[config.mk]
export PLATFORM = ihp-sg13g2
export DESIGN_NAME = universal_shift_register
export DESIGN_NICKNAME = d
export VERILOG_FILES = /design/src/rtl/universal_shift_register_pkg.sv /design/src/rtl/universal_shift_register_dff_bit.sv /design/src/rtl/universal_shift_register.sv
export SDC_FILE = /design/constraint.sdc
export NUM_CORES = 1
export LEC_CHECK = 0
export BUFFER_PORTS_ARGS = -buffer_cell sg13g2_buf_2
export CAP_MARGIN = 20
export CORE_AREA = 22 22 85 88
export CTS_CLUSTER_DIAMETER = 120
export DETAILED_ROUTE_END_ITERATION = 10
export DIE_AREA = 0 0 107 110
export GPL_TIMING_DRIVEN = 1
export PLACE_DENSITY = 0.37
export SYNTH_ARGS = -nofsm -noshare
export SYNTH_HDL_FRONTEND = slang
export SYNTH_SLANG_ARGS = --single-unit
[constraint.sdc]
create_clock -name CLK -period 0.81 [get_ports CLK]
set_input_delay 0.081 -clock CLK [delete_from_list [all_inputs] [get_ports CLK]]
set_output_delay 0.081 -clock CLK [all_outputs]
set_load 0.005 [all_outputs]
[src/rtl/universal_shift_register_pkg.sv]
// Shared definitions for the universal shift register: operating modes
// and a small helper that turns the raw MODE bus into the mode type.
package universal_shift_register_pkg;

    typedef enum logic [1:0] {
        MODE_HOLD = 2'b00,
        MODE_SHR  = 2'b01,
        MODE_SHL  = 2'b10,
        MODE_LOAD = 2'b11
    } shift_mode_e;

    function automatic shift_mode_e decode_mode(input logic [1:0] mode);
        return shift_mode_e'(mode);
    endfunction

endpackage

[src/rtl/universal_shift_register_dff_bit.sv]
// Single storage bit: D flip-flop with synchronous reset value and
// clock enable, driving true and complemented outputs.
module dff_bit #(
    parameter logic RST_VAL = 1'b0
) (
    input  logic clk,
    input  logic rst,
    input  logic en,
    input  logic d,
    output logic q,
    output logic q_l
);

    // Reset wins over enable; otherwise capture d only when enabled.
    always_ff @(posedge clk) begin
        if (rst) begin
            q <= RST_VAL;
        end else if (en) begin
            q <= d;
        end
    end

    assign q_l = ~q;

endmodule

[src/rtl/universal_shift_register.sv]
// N-bit universal shift register: hold, shift right, shift left and
// parallel load, with optional rotate. Serial outputs expose the pre-edge
// end bits so instances cascade into a wider register.
module universal_shift_register
    import universal_shift_register_pkg::*;
#(
    parameter int          WIDTH       = 4,
    parameter logic [31:0] RESET_VALUE = 32'd0,
    parameter bit          ROTATE      = 1'b0
) (
    input  logic             CLK,
    input  logic             RST,
    input  logic             EN,
    input  logic [1:0]       MODE,
    input  logic [WIDTH-1:0] D,
    input  logic             SI_R,
    input  logic             SI_L,
    output logic [WIDTH-1:0] Q,
    output logic [WIDTH-1:0] Q_L,
    output logic             SO_R,
    output logic             SO_L
);

    shift_mode_e      mode_sel;
    logic             shr_in;
    logic             shl_in;
    logic [WIDTH-1:0] d_next;
    logic [WIDTH-1:0] q_bits;
    logic [WIDTH-1:0] q_l_bits;

    assign mode_sel = decode_mode(MODE);

    // In rotate mode the bit leaving one end re-enters at the other.
    assign shr_in = ROTATE ? q_bits[0]       : SI_R;
    assign shl_in = ROTATE ? q_bits[WIDTH-1] : SI_L;

    // Per-bit next-state selection; enable and reset are applied in the bits.
    always_comb begin
        d_next = q_bits;
        case (mode_sel)
            MODE_HOLD: d_next = q_bits;
            MODE_SHR:  d_next = {shr_in, q_bits[WIDTH-1:1]};
            MODE_SHL:  d_next = {q_bits[WIDTH-2:0], shl_in};
            MODE_LOAD: d_next = D;
            default:   d_next = q_bits;
        endcase
    end

    for (genvar i = 0; i < WIDTH; i++) begin : g_bit
        dff_bit #(
            .RST_VAL (RESET_VALUE[i])
        ) u_bit (
            .clk (CLK),
            .rst (RST),
            .en  (EN),
            .d   (d_next[i]),
            .q   (q_bits[i]),
            .q_l (q_l_bits[i])
        );
    end

    assign Q    = q_bits;
    assign Q_L  = q_l_bits;
    assign SO_R = q_bits[0];
    assign SO_L = q_bits[WIDTH-1];

endmodule
== After elaboration in Yosys (flattened, before gate mapping) ==
Index checks and enable logic that the tools add are counted.
W data, S select, Z words.
Cells by class
  reductions and logical operators: 2
  $mul: 0
  divide/modulo/power cells: 0
  equality and inequality tests: 3
  magnitude comparators: 0
  multiplexer cells: 1
  $add $sub $neg: 0
  shift-type cells: 0
  bitwise operators: 5
Operator list (number)
  $pmux W4 S3: 1
  $not A1 Y1: 5
  $eq A2 B2 Y1 const B: 2
  $eq A2 B1 Y1 const B: 1
  $logic_not A2 Y1: 1
  $reduce_and A2 Y1: 1
Storage, ports and cells
  bits in latches: 0
  bits in writable memories: 0
  bits in read-only memories: 0
  bits in registers: 4
  memories: 0

== Longest topological paths before layout ==
Gate-level depths: netlist (run 1).
  depth after elaboration: 3
  depth in mapped cells: 4
  gate-level depth less buffers: 3

== Cells and area by module ==
Synthesis (run 1) repeated with hierarchy kept, for this count alone.
Second synthesis, totals
  cells, all modules: 30
  area total of the unflattened synthesis: 537.1 um^2
Modules (own cells, without submodules)
  dff_bit: area each 92.5 um^2, times used 4, seq. area each 49.0 um^2, cells each 6
  universal_shift_register: area each 166.9 um^2, times used 1, seq. area each 0.0 um^2, cells each 6

== Worst setup path before layout (run 1) ==
No wires, ideal clock.
  path type: reg-to-reg
  start: reg g_bit[0].u_bit.q
  end: reg g_bit[1].u_bit.q
  data required time: 0.676 ns
  buffers on the path: 0
  slack: 0.243 ns
  cell stages (with the launch flop): 4
  data arrival time: 0.433 ns
  cells stage by stage: dfrbpq_1 mux2_2 nor2_1 nor4_2
On the way
  cells in the longest elaborated chain, start to end: 1
Ends and longest elaborated chain
  from (decl): line universal_shift_register_dff_bit.sv:10  | output logic q,
  from (signal assigned): line universal_shift_register_dff_bit.sv:17  | q <= RST_VAL;
  from (signal assigned): line universal_shift_register_dff_bit.sv:19  | q <= d;
  $pmux W4 S3: line universal_shift_register.sv:40  | case (mode_sel)
  to (signal assigned): line universal_shift_register_dff_bit.sv:17
  to (signal assigned): line universal_shift_register_dff_bit.sv:19
  to (decl): line universal_shift_register_dff_bit.sv:10
No other way between the ends.
A chain may end at the register's enable or synchronous reset.

== Worst setup path in the final report (run 1) ==
Ends and elaborated chain as after synthesis.

==> run summary, run 1 <==
For the largest net degree at the start of global routing, the log shows 8. The tree is rooted in a sg13g2_buf_2. The number of setup buffers added after CTS is 0. On the final layout, the worst clock skew is 0.000616 ns. In the global route stage, overall resource usage came out at 1.91%. Peak per-stage delay on the critical path: 0.20 ns. TritonCTS built the clock tree.

The repair_antennas step left the layout with diodes totalling 0. The worst setup path is of the flip-flop to flip-flop kind. After layout, the worst path uses 76.2% of the clock period. The number of pins with negative max-slew slack in the final report was 0. The worst register-to-register path begins at g_bit[0].u_bit.q.

The critical path goes through mux2_2 -> nor2_1 -> nor4_2. Once the floorplan was initialized, standard cells occupied 15.0% of the core. The tools report the number of max-fanout violations in the final report as 0.

The tools report the final global-route overflow total as 0. In this run the remaining antenna-violating nets after routing total 0. Total number of placement rows: 17. Dividing the detail-routed via count by the number of cells gives 4.71. The initial DRC count was 9.

Pin placement for this block handled 21 I/O pins. The tools report the count of endpoints failing setup in the final report as 0. The tools report the worst-case vdd ir drop as 0.000795 V. The run gives 0 as the hold violation count in the final report. The transition time at the pin with the least slew margin was 0.211 ns.

Average size of a mapped cell: 14.4 um^2. The area growth from synthesis to layout was 24.6%. The buffer levels on the longest clock path came out at 2. The global placer's final weighted congestion came out at 0.478.

The clock-pin slew on the worst setup and hold paths is 0.03 ns. The final route contains 278 vias. The net count reported at finish was 72.

The filler cells instantiated in the layout total 317. Port buffering added 20 buffers. After synthesis, the cell types taking the most area are sg13g2_dfrbpq_1 (32%), sg13g2_nor4_2 (14%), sg13g2_mux2_2 (13%). The region available for standard cell placement spans 4040 um^2.

In this run the static leakage power is 204 nW. The cell area that synthesis handed to floorplanning was 606 um^2. The detailed placement HPWL is 1320 um. The run gives 1 as the number of warnings reported in the yosys synthesis log. In this run the worst setup path begins at g_bit[0].u_bit.q.

The clock latency of the later-clocked register in the worst-skew pair was 0.13 ns; the area of the multi-input gates was 299 um^2. The via count of the first global-routing pass was 342. The worst pin sits at a relative slew slack of 91.6%.

In this run the worst setup path terminates at g_bit[1].u_bit.q. The top cell type by area accounts for 32.3% of the synthesized area. The path class of the tightest hold or removal check is input pin to flip-flop. The placed instances occupy a cell area of 728 um^2. Once placement completed, the tool counted placed cells totaling 56.

Sequential elements use 32.3% of the synthesized area. The first-pass GRT wire length is 2250 um, and the gate count after technology mapping is 42. The die covers 11800 um^2. The tools report the number of distinct standard cells referenced by the synthesized netlist as 13. The number of antenna violations at the first check in global routing is 0. The register with the most flip-flops in the layout has 4 of them. The tree built by TritonCTS fans out to 4 sinks.

The run finished with clean final reports. Across all register-to-register paths, the minimum setup slack is 0.19 ns. The worst-path cell with the longest stage delay was sg13g2_dfrbpq_1. For the worst setup path, the data required time is 0.81 ns. The overall die width came out at 107 um. Measured in cells, the most critical reg-to-reg path has a length of 3. The capturing element type of the critical path was a flip-flop.

The sequential cell area is 196 um^2. Of the cells placed in the final design, the portion with a size suffix greater than 1 is 52.5%. The count of cells in the finished layout, fillers not included, comes to 59. The largest fanout on the critical path is 4, and the number of max-cap violations is 0. For this run, the detailed router's first-pass iteration total came to 2. Setup repair after global routing left no endpoint under its margin. The largest registers in the layout are g_bit.u_bit.q: 4 flops. Power spread over the standard cell area amounts to 694 nW/um^2. STA classifies the critical path startpoint as a flip-flop. The final non-filler cell area is 755 um^2. For this design, the CTS-stage hold fixing added 0 buffers. The arrival time of the worst setup path was 0.61 ns. The maximum level of the CTS H-tree came out at 1. In this run the critical register-to-register path is captured at g_bit[1].u_bit.q.

The post-detailed-routing wire length was 1480 um; the post-cts repair resize count was 0. The register bit total from synthesis was 4. The number of well taps was 0.

The die is 110 um tall. For the final routed database, the setup TNS stands at 0 ns. Counting flops per register, the top entry is g_bit.u_bit.q. For the highest attainable clock frequency, the log shows 1620 MHz. After detailed routing, the average wire length per cell comes to 25.0 um. The largest total area in the synthesized netlist belongs to sg13g2_dfrbpq_1. The number of remaining DRC errors is 0. The clock buffer count from CTS was 3; the time the worst path needs with I/O delays and setup was 0.617 ns.
[metrics by stage]
step	setup WS [ns]	power, W	hold WS [ns]	util, %
floorplan	0.243	0.000367	0.139	-
global placement	0.128	0.000412	0.267	18.0
detailed placement	0.0811	0.000411	0.266	18.0
CTS	0.176	0.000532	0.124	18.7
global route	0.123	0.000557	0.133	18.7
finish	0.193	0.000524	0.128	18.7
[worst max-delay path, delay by kind of cell, from the launching register on]
kind          cells  cell delay (ns)
flops             1             0.20
simple gates      2             0.16
mux               1             0.12
[cell type report]
class / instances / area share [%]
Sequential cell: 4 / 26.0
Inverter: 4 / 2.88
Multi-Input combinational cell: 24 / 39.7
Clock buffer: 3 / 3.61
Tie cell: 4 / 3.85
Timing Repair Buffer: 20 / 24.0
[cell usage after synthesis]
library cell / count
sg13g2_buf_8: 1
sg13g2_o21ai_1: 1
sg13g2_nand3b_1: 1
sg13g2_and2_1: 4
sg13g2_nor4_2: 4
sg13g2_inv_1: 4
sg13g2_buf_1: 8
sg13g2_nor2_1: 7
sg13g2_nand2_1: 2
sg13g2_dfrbpq_1: 4
sg13g2_tiehi: 1
sg13g2_nor3_1: 1
sg13g2_mux2_2: 4
[kinds of logic after synthesis]
logic type	count (synthesis)	share of synthesized area, %
AND/OR/NAND/NOR	19	34.7
flip-flops	4	32.3
multiplexers	4	13.2
other	1	1.20
buffers and inverters	13	17.1
AO/OA/AOI/OAI	1	1.50
[layer usage]
metal / wire length, um / GRT usage (%) / vias to the layer above
Metal1: - / - / 161
Metal4: 0 / 0 / 0
Metal3: 694 / 3.25 / 0
Metal2: 781 / 4.53 / 117
Metal5: 0 / 0 / -
[report_power, final]
| part | switching (W) | internal, W |
|---|---|---|
| combinational | 0.0000469 | 0.0000635 |
| clock | 0.0000464 | 0.0000721 |
| sequential | 0.00000892 | 0.000286 |
[worst min path at each step]
stage	depth (start not counted)	to	start
3_3_place_gp	2	g_bit[0].u_bit.q	RST
5_1_grt	2	g_bit[3].u_bit.q	RST
2_1_floorplan	1	g_bit[0].u_bit.q	RST
3_5_place_dp	2	g_bit[0].u_bit.q	RST
6_report	2	g_bit[3].u_bit.q	RST
4_1_cts	2	g_bit[3].u_bit.q	RST
[cell usage in the layout (no fill, tap or decap)]
master / instances
sg13g2_buf_2: 23
sg13g2_nor2_1: 7
sg13g2_inv_1: 4
sg13g2_and2_1: 4
sg13g2_mux2_2: 4
sg13g2_nor4_2: 4
sg13g2_dfrbpq_1: 4
sg13g2_tiehi: 4
sg13g2_nand2_1: 2
sg13g2_o21ai_1: 1
sg13g2_nand3b_1: 1
sg13g2_nor3_1: 1
Note: power is estimated with default switching activity, not from simulation.
==> run 2: changes to the inputs <==
- ABC_AREA: default -> 1
- clock period: 0.81 -> 0.8 ns (I/O delays scaled with it)
==> run 2 against run 1 <==
  * Largest power group unchanged
  * Non-clock buffer count stayed put
  * Sequential share of layout area fell by 0.55 points
  * Final area up 2.2%
  * Critical path depth up 1
  * Fmax grew 2.9%
  * Power rose by 3.2%
  * Die area is the same
==> run summary, run 2 <==
In the post-synthesis netlist, the cell with the most instances is sg13g2_nand3_1. The switching share of total power works out to 21.4% (+1.9 points). Tracing the worst setup path back leads to its startpoint at g_bit[0].u_bit.q. Portion of the clock cycle consumed by the worst path in the final layout: 75.0% (-1.2 points). The initial core utilization came out at 14.8% (-0.18 points).

The type of the tightest min-delay check was input pin to flip-flop. The origin of the critical flop-to-flop path was g_bit[0].u_bit.q. Highest attainable clock frequency: 1670 MHz (+2.9%). The area of the multi-input gates is 305 um^2 (+1.8%).

The post-route worst hold slack was 0.160 ns (+0.0319 ns); the share of the synthesized area in the top cell type was 32.7% (+0.39 points). Setup repair after global routing left no endpoint under its margin. The sequential share of power was 55.3% (-1.0 points); the total number of placement rows was 17 (unchanged). The run gives 1 (unchanged) as the maximum level of the CTS H-tree. The worst path required time is 0.82 ns (about the same), and the number of max-fanout violations in the final report is 0 (unchanged). The tools report the post-cts repair resize count as 0 (unchanged). The register name with the most flops is g_bit.u_bit.q. The worst-path cell with the longest stage delay was sg13g2_dfrbpq_1. The flip-flop count of the largest register after layout was 4 (unchanged). The logs give 0 (unchanged) for the remaining number of nets flagged by the antenna check after routing and 0.00354 ns (+0.00293 ns) for the clock skew after layout.

The power density over cell area came out at 701 nW/um^2 (+1.0%). Via count of the first global-routing pass: 362 (+5.8%). TritonCTS built the clock tree. Global routing usage on Metal4: 0% (unchanged). By startpoint and endpoint, the worst setup path is classified as flip-flop to flip-flop.

The count of clock tree sinks is 4 (unchanged). The hold violation count in the final report came out at 0 (unchanged). For the worst-case vdd ir drop, the log shows 0.00206 V (+160%). The number of vias after detailed routing was 353 (+27%). The number of well taps is 0 (unchanged). The worst register-to-register path ends at g_bit[1].u_bit.q. The run gives 0 (unchanged) as the buffers inserted during post-CTS setup optimization.

The internal power is 0.000425 W (+0.79%). The total iterations of the first detailed-routing run was 2 (unchanged); the final non-filler cell area was 771 um^2 (+2.2%). The antenna cell count came out at 0 (unchanged).

The run gives 2 (unchanged) as the buffer levels on the longest clock path. The post-detailed-routing wire length was 1640 um (+11%); the arrival time of the worst setup path was 0.62 ns (about the same). The vertical die dimension was 110 um (unchanged). The transition time at the pin with the least slew margin is 0.235 ns (+0.0243 ns). The average size of a mapped cell was 11.7 um^2 (-19%).

The die footprint is 11800 um^2 (unchanged). For the gate count after technology mapping, the log shows 51 (+21%). The library cells used most frequently in the layout, excluding fill and tap cells, are sg13g2_buf_2 (23), sg13g2_nand3_1 (12), sg13g2_inv_1 (6). The clock latency of the later-clocked register in the worst-skew pair is 0.14 ns (about the same), and the boundary pin count is 21 (unchanged).

From synthesis to final layout, the design area changed by 28.8%. The count of buffers from port buffering came out at 20 (unchanged). The number of fillers in the final layout was 319 (+0.63%).

The flow ran to the end, and the final reports show no timing, DRC or antenna violations. The run gives 9 (+1) as the largest net degree at the start of global routing. For the total routing usage reported by global routing, the log shows 2.08% (+0.16 points). The logs give 202 nW (-0.97%) for the leakage power and 90.6% (-0.97 points) for the tightest slew margin relative to the limit. The synthesized design spends more area on one cell type than any other, namely sg13g2_dfrbpq_1.

Worst-case reg-to-reg path depth: 4 (+1). The logs give 196 um^2 (unchanged) for the sequential cell area and 0 (unchanged) for the number of max-cap violations. Yosys attributes the largest share of cell area to sg13g2_dfrbpq_1 (33%), sg13g2_nand3_1 (18%), sg13g2_nor2b_2 (11%). The critical path goes through nand3_1 -> nand3_1 -> nor2b_1 -> nor2b_2.

The average detailed-routed wire length per instance is 23.8 um (-4.9%), and the quantity of hold-fixing buffers added after cts is 0 (unchanged). The peak per-stage delay on the critical path was 0.20 ns (about the same). The logs give 12 (-1) for the number of distinct standard cells referenced by the synthesized netlist and 1 (unchanged) for the number of warnings reported in the yosys synthesis log. Switching power of the nets: 0.000116 W (+13%). The flop-to-flop setup slack is 0.20 ns (about the same).

Routing usage on Metal3: 3.41% (+0.16 points). Register bit total from synthesis: 4 (unchanged). The tools report the root cell of the clock tree as sg13g2_buf_2.

The detailed placement HPWL was 1450 um (+10%); the accumulated negative setup slack was 0 ns (unchanged). The run gives 599 um^2 (-1.2%) as the post-synthesis instance area. For this run, the leading register cell type out of synthesis is sg13g2_dfrbpq_1. The most common cell after layout, fill and taps aside was sg13g2_buf_2. Clock buffer count from CTS: 3 (unchanged). The most critical setup path has its endpoint at g_bit[1].u_bit.q. The largest registers in the layout are g_bit.u_bit.q: 4 flops. The number of remaining DRC errors is 0 (unchanged). The run gives 82 (+14%) as the net count reported at finish.

The busiest metal layer after global routing is Metal2. The ratio of cells with drive above 1 in the final layout is 40.6% (-12 points). The area inside the core boundary was 4040 um^2 (unchanged); the largest fanout on the critical path was 4 (unchanged). STA classifies the critical path endpoint as a flip-flop. Counting instances in the post-synthesis netlist gives the leading cell types as sg13g2_nand3_1 (12), sg13g2_buf_1 (8), sg13g2_inv_1 (6), sg13g2_nor2b_2 (5). The number of vias per cell works out to 5.12 (+8.6%).

The overall die width works out to 107 um (unchanged). The tools report the startpoint type of the worst setup path as a flip-flop. The Metal2 capacity usage during global routing was 5.07% (+0.53 points); the combinational power share was 21.3% (+0.2 points). Clock-pin slew on the worst setup and hold paths: 0.03 ns (about the same). The logs give 42 (+33) for the initial DRC count and 0 (unchanged) for the final global-route overflow total. The time the worst path needs with I/O delays and setup was 0.600 ns (-0.0175 ns).

The global placer's final weighted congestion is 0.477 (-0.38%). For the sequential-to-total area share from yosys stat, the log shows 32.7% (+0.39 points). Counting stages on the worst path, the most repeated cell is sg13g2_nand3_1. The run gives 0 (unchanged) as the number of antenna violations at the first check in global routing. The count of endpoints failing setup in the final report was 0 (unchanged). The total placed instance area came out at 744 um^2 (+2.2%). The first-pass GRT wire length came out at 2450 um (+9.0%). Share of power burned in the clock network: 23.3% (+0.6 points). Number of pins with negative max-slew slack in the final report: 0 (unchanged).
## run 2: changes by cell type after synthesis, sizes merged, moves of 2 or more
cell   delta
and2      -4
nor2      -6
inv       +2
nor4      -4
mux2      -4
nand2     +2
nor2b     +9
nand3    +12
a21oi     +4
## run 2: through the flow
step / total power [W] / cells / util (%) / worst slack [ns]
2_1_floorplan: 0.000367 / 54 / - / 0.276
3_3_place_gp: 0.000422 / 66 / 18.4 / 0.0524
3_5_place_dp: 0.000420 / 66 / 18.4 / 0.0668
4_1_cts: 0.000548 / 69 / 19.1 / 0.195
5_1_grt: 0.000576 / 69 / 19.1 / 0.116
6_report: 0.000541 / 69 / 19.1 / 0.200
## run 2: how the worst min path moves through the flow
stage	start	slack, ns	end	cells past startpoint
final	RST	0.16	g_bit[3].u_bit.q	3
after global routing	RST	0.17	g_bit[2].u_bit.q	3
after CTS	RST	0.16	g_bit[3].u_bit.q	3
after detailed placement	RST	0.31	g_bit[2].u_bit.q	3
after global placement	RST	0.31	g_bit[3].u_bit.q	3
after floorplan	RST	0.21	g_bit[0].u_bit.q	2
## run 2: worst max-delay path: cells and delay by family, from the launching register on
kind / cells / cell delay [ns]
flops: 1 / 0.20
simple gates: 4 / 0.28
## run 2: area by class of cell
type | count | share of cell area (%)
Tie cell | 4 | 3.76
Clock buffer | 3 | 3.53
Sequential cell | 4 | 25.4
Timing Repair Buffer | 20 | 23.5
Inverter | 6 | 4.24
Multi-Input combinational cell | 32 | 39.5
## run 2: power groups by stage
stage	logic (W)	registers, W	clock network, W
3_5_place_dp	0.000118	0.000302	0
2_1_floorplan	0.0000680	0.000299	0
6_report	0.000115	0.000299	0.000126
4_1_cts	0.000119	0.000300	0.000129
5_1_grt	0.000130	0.000302	0.000144
3_3_place_gp	0.000120	0.000302	0
## run 2: kinds of logic after synthesis
logic type             synth area share, %
AND/OR/NAND/NOR                       40.9
buffers and inverters                 15.2
AO/OA/AOI/OAI                         7.58
flip-flops                            32.7
XOR/XNOR                              2.42
other                                 1.21
## run 2: metal layers
metal	share of wire (%)	up-vias	wire length, um
Metal2	46	153	759
Metal4	1.5	0	24
Metal5	0	-	0
Metal3	52	6	858
Metal1	-	194	-
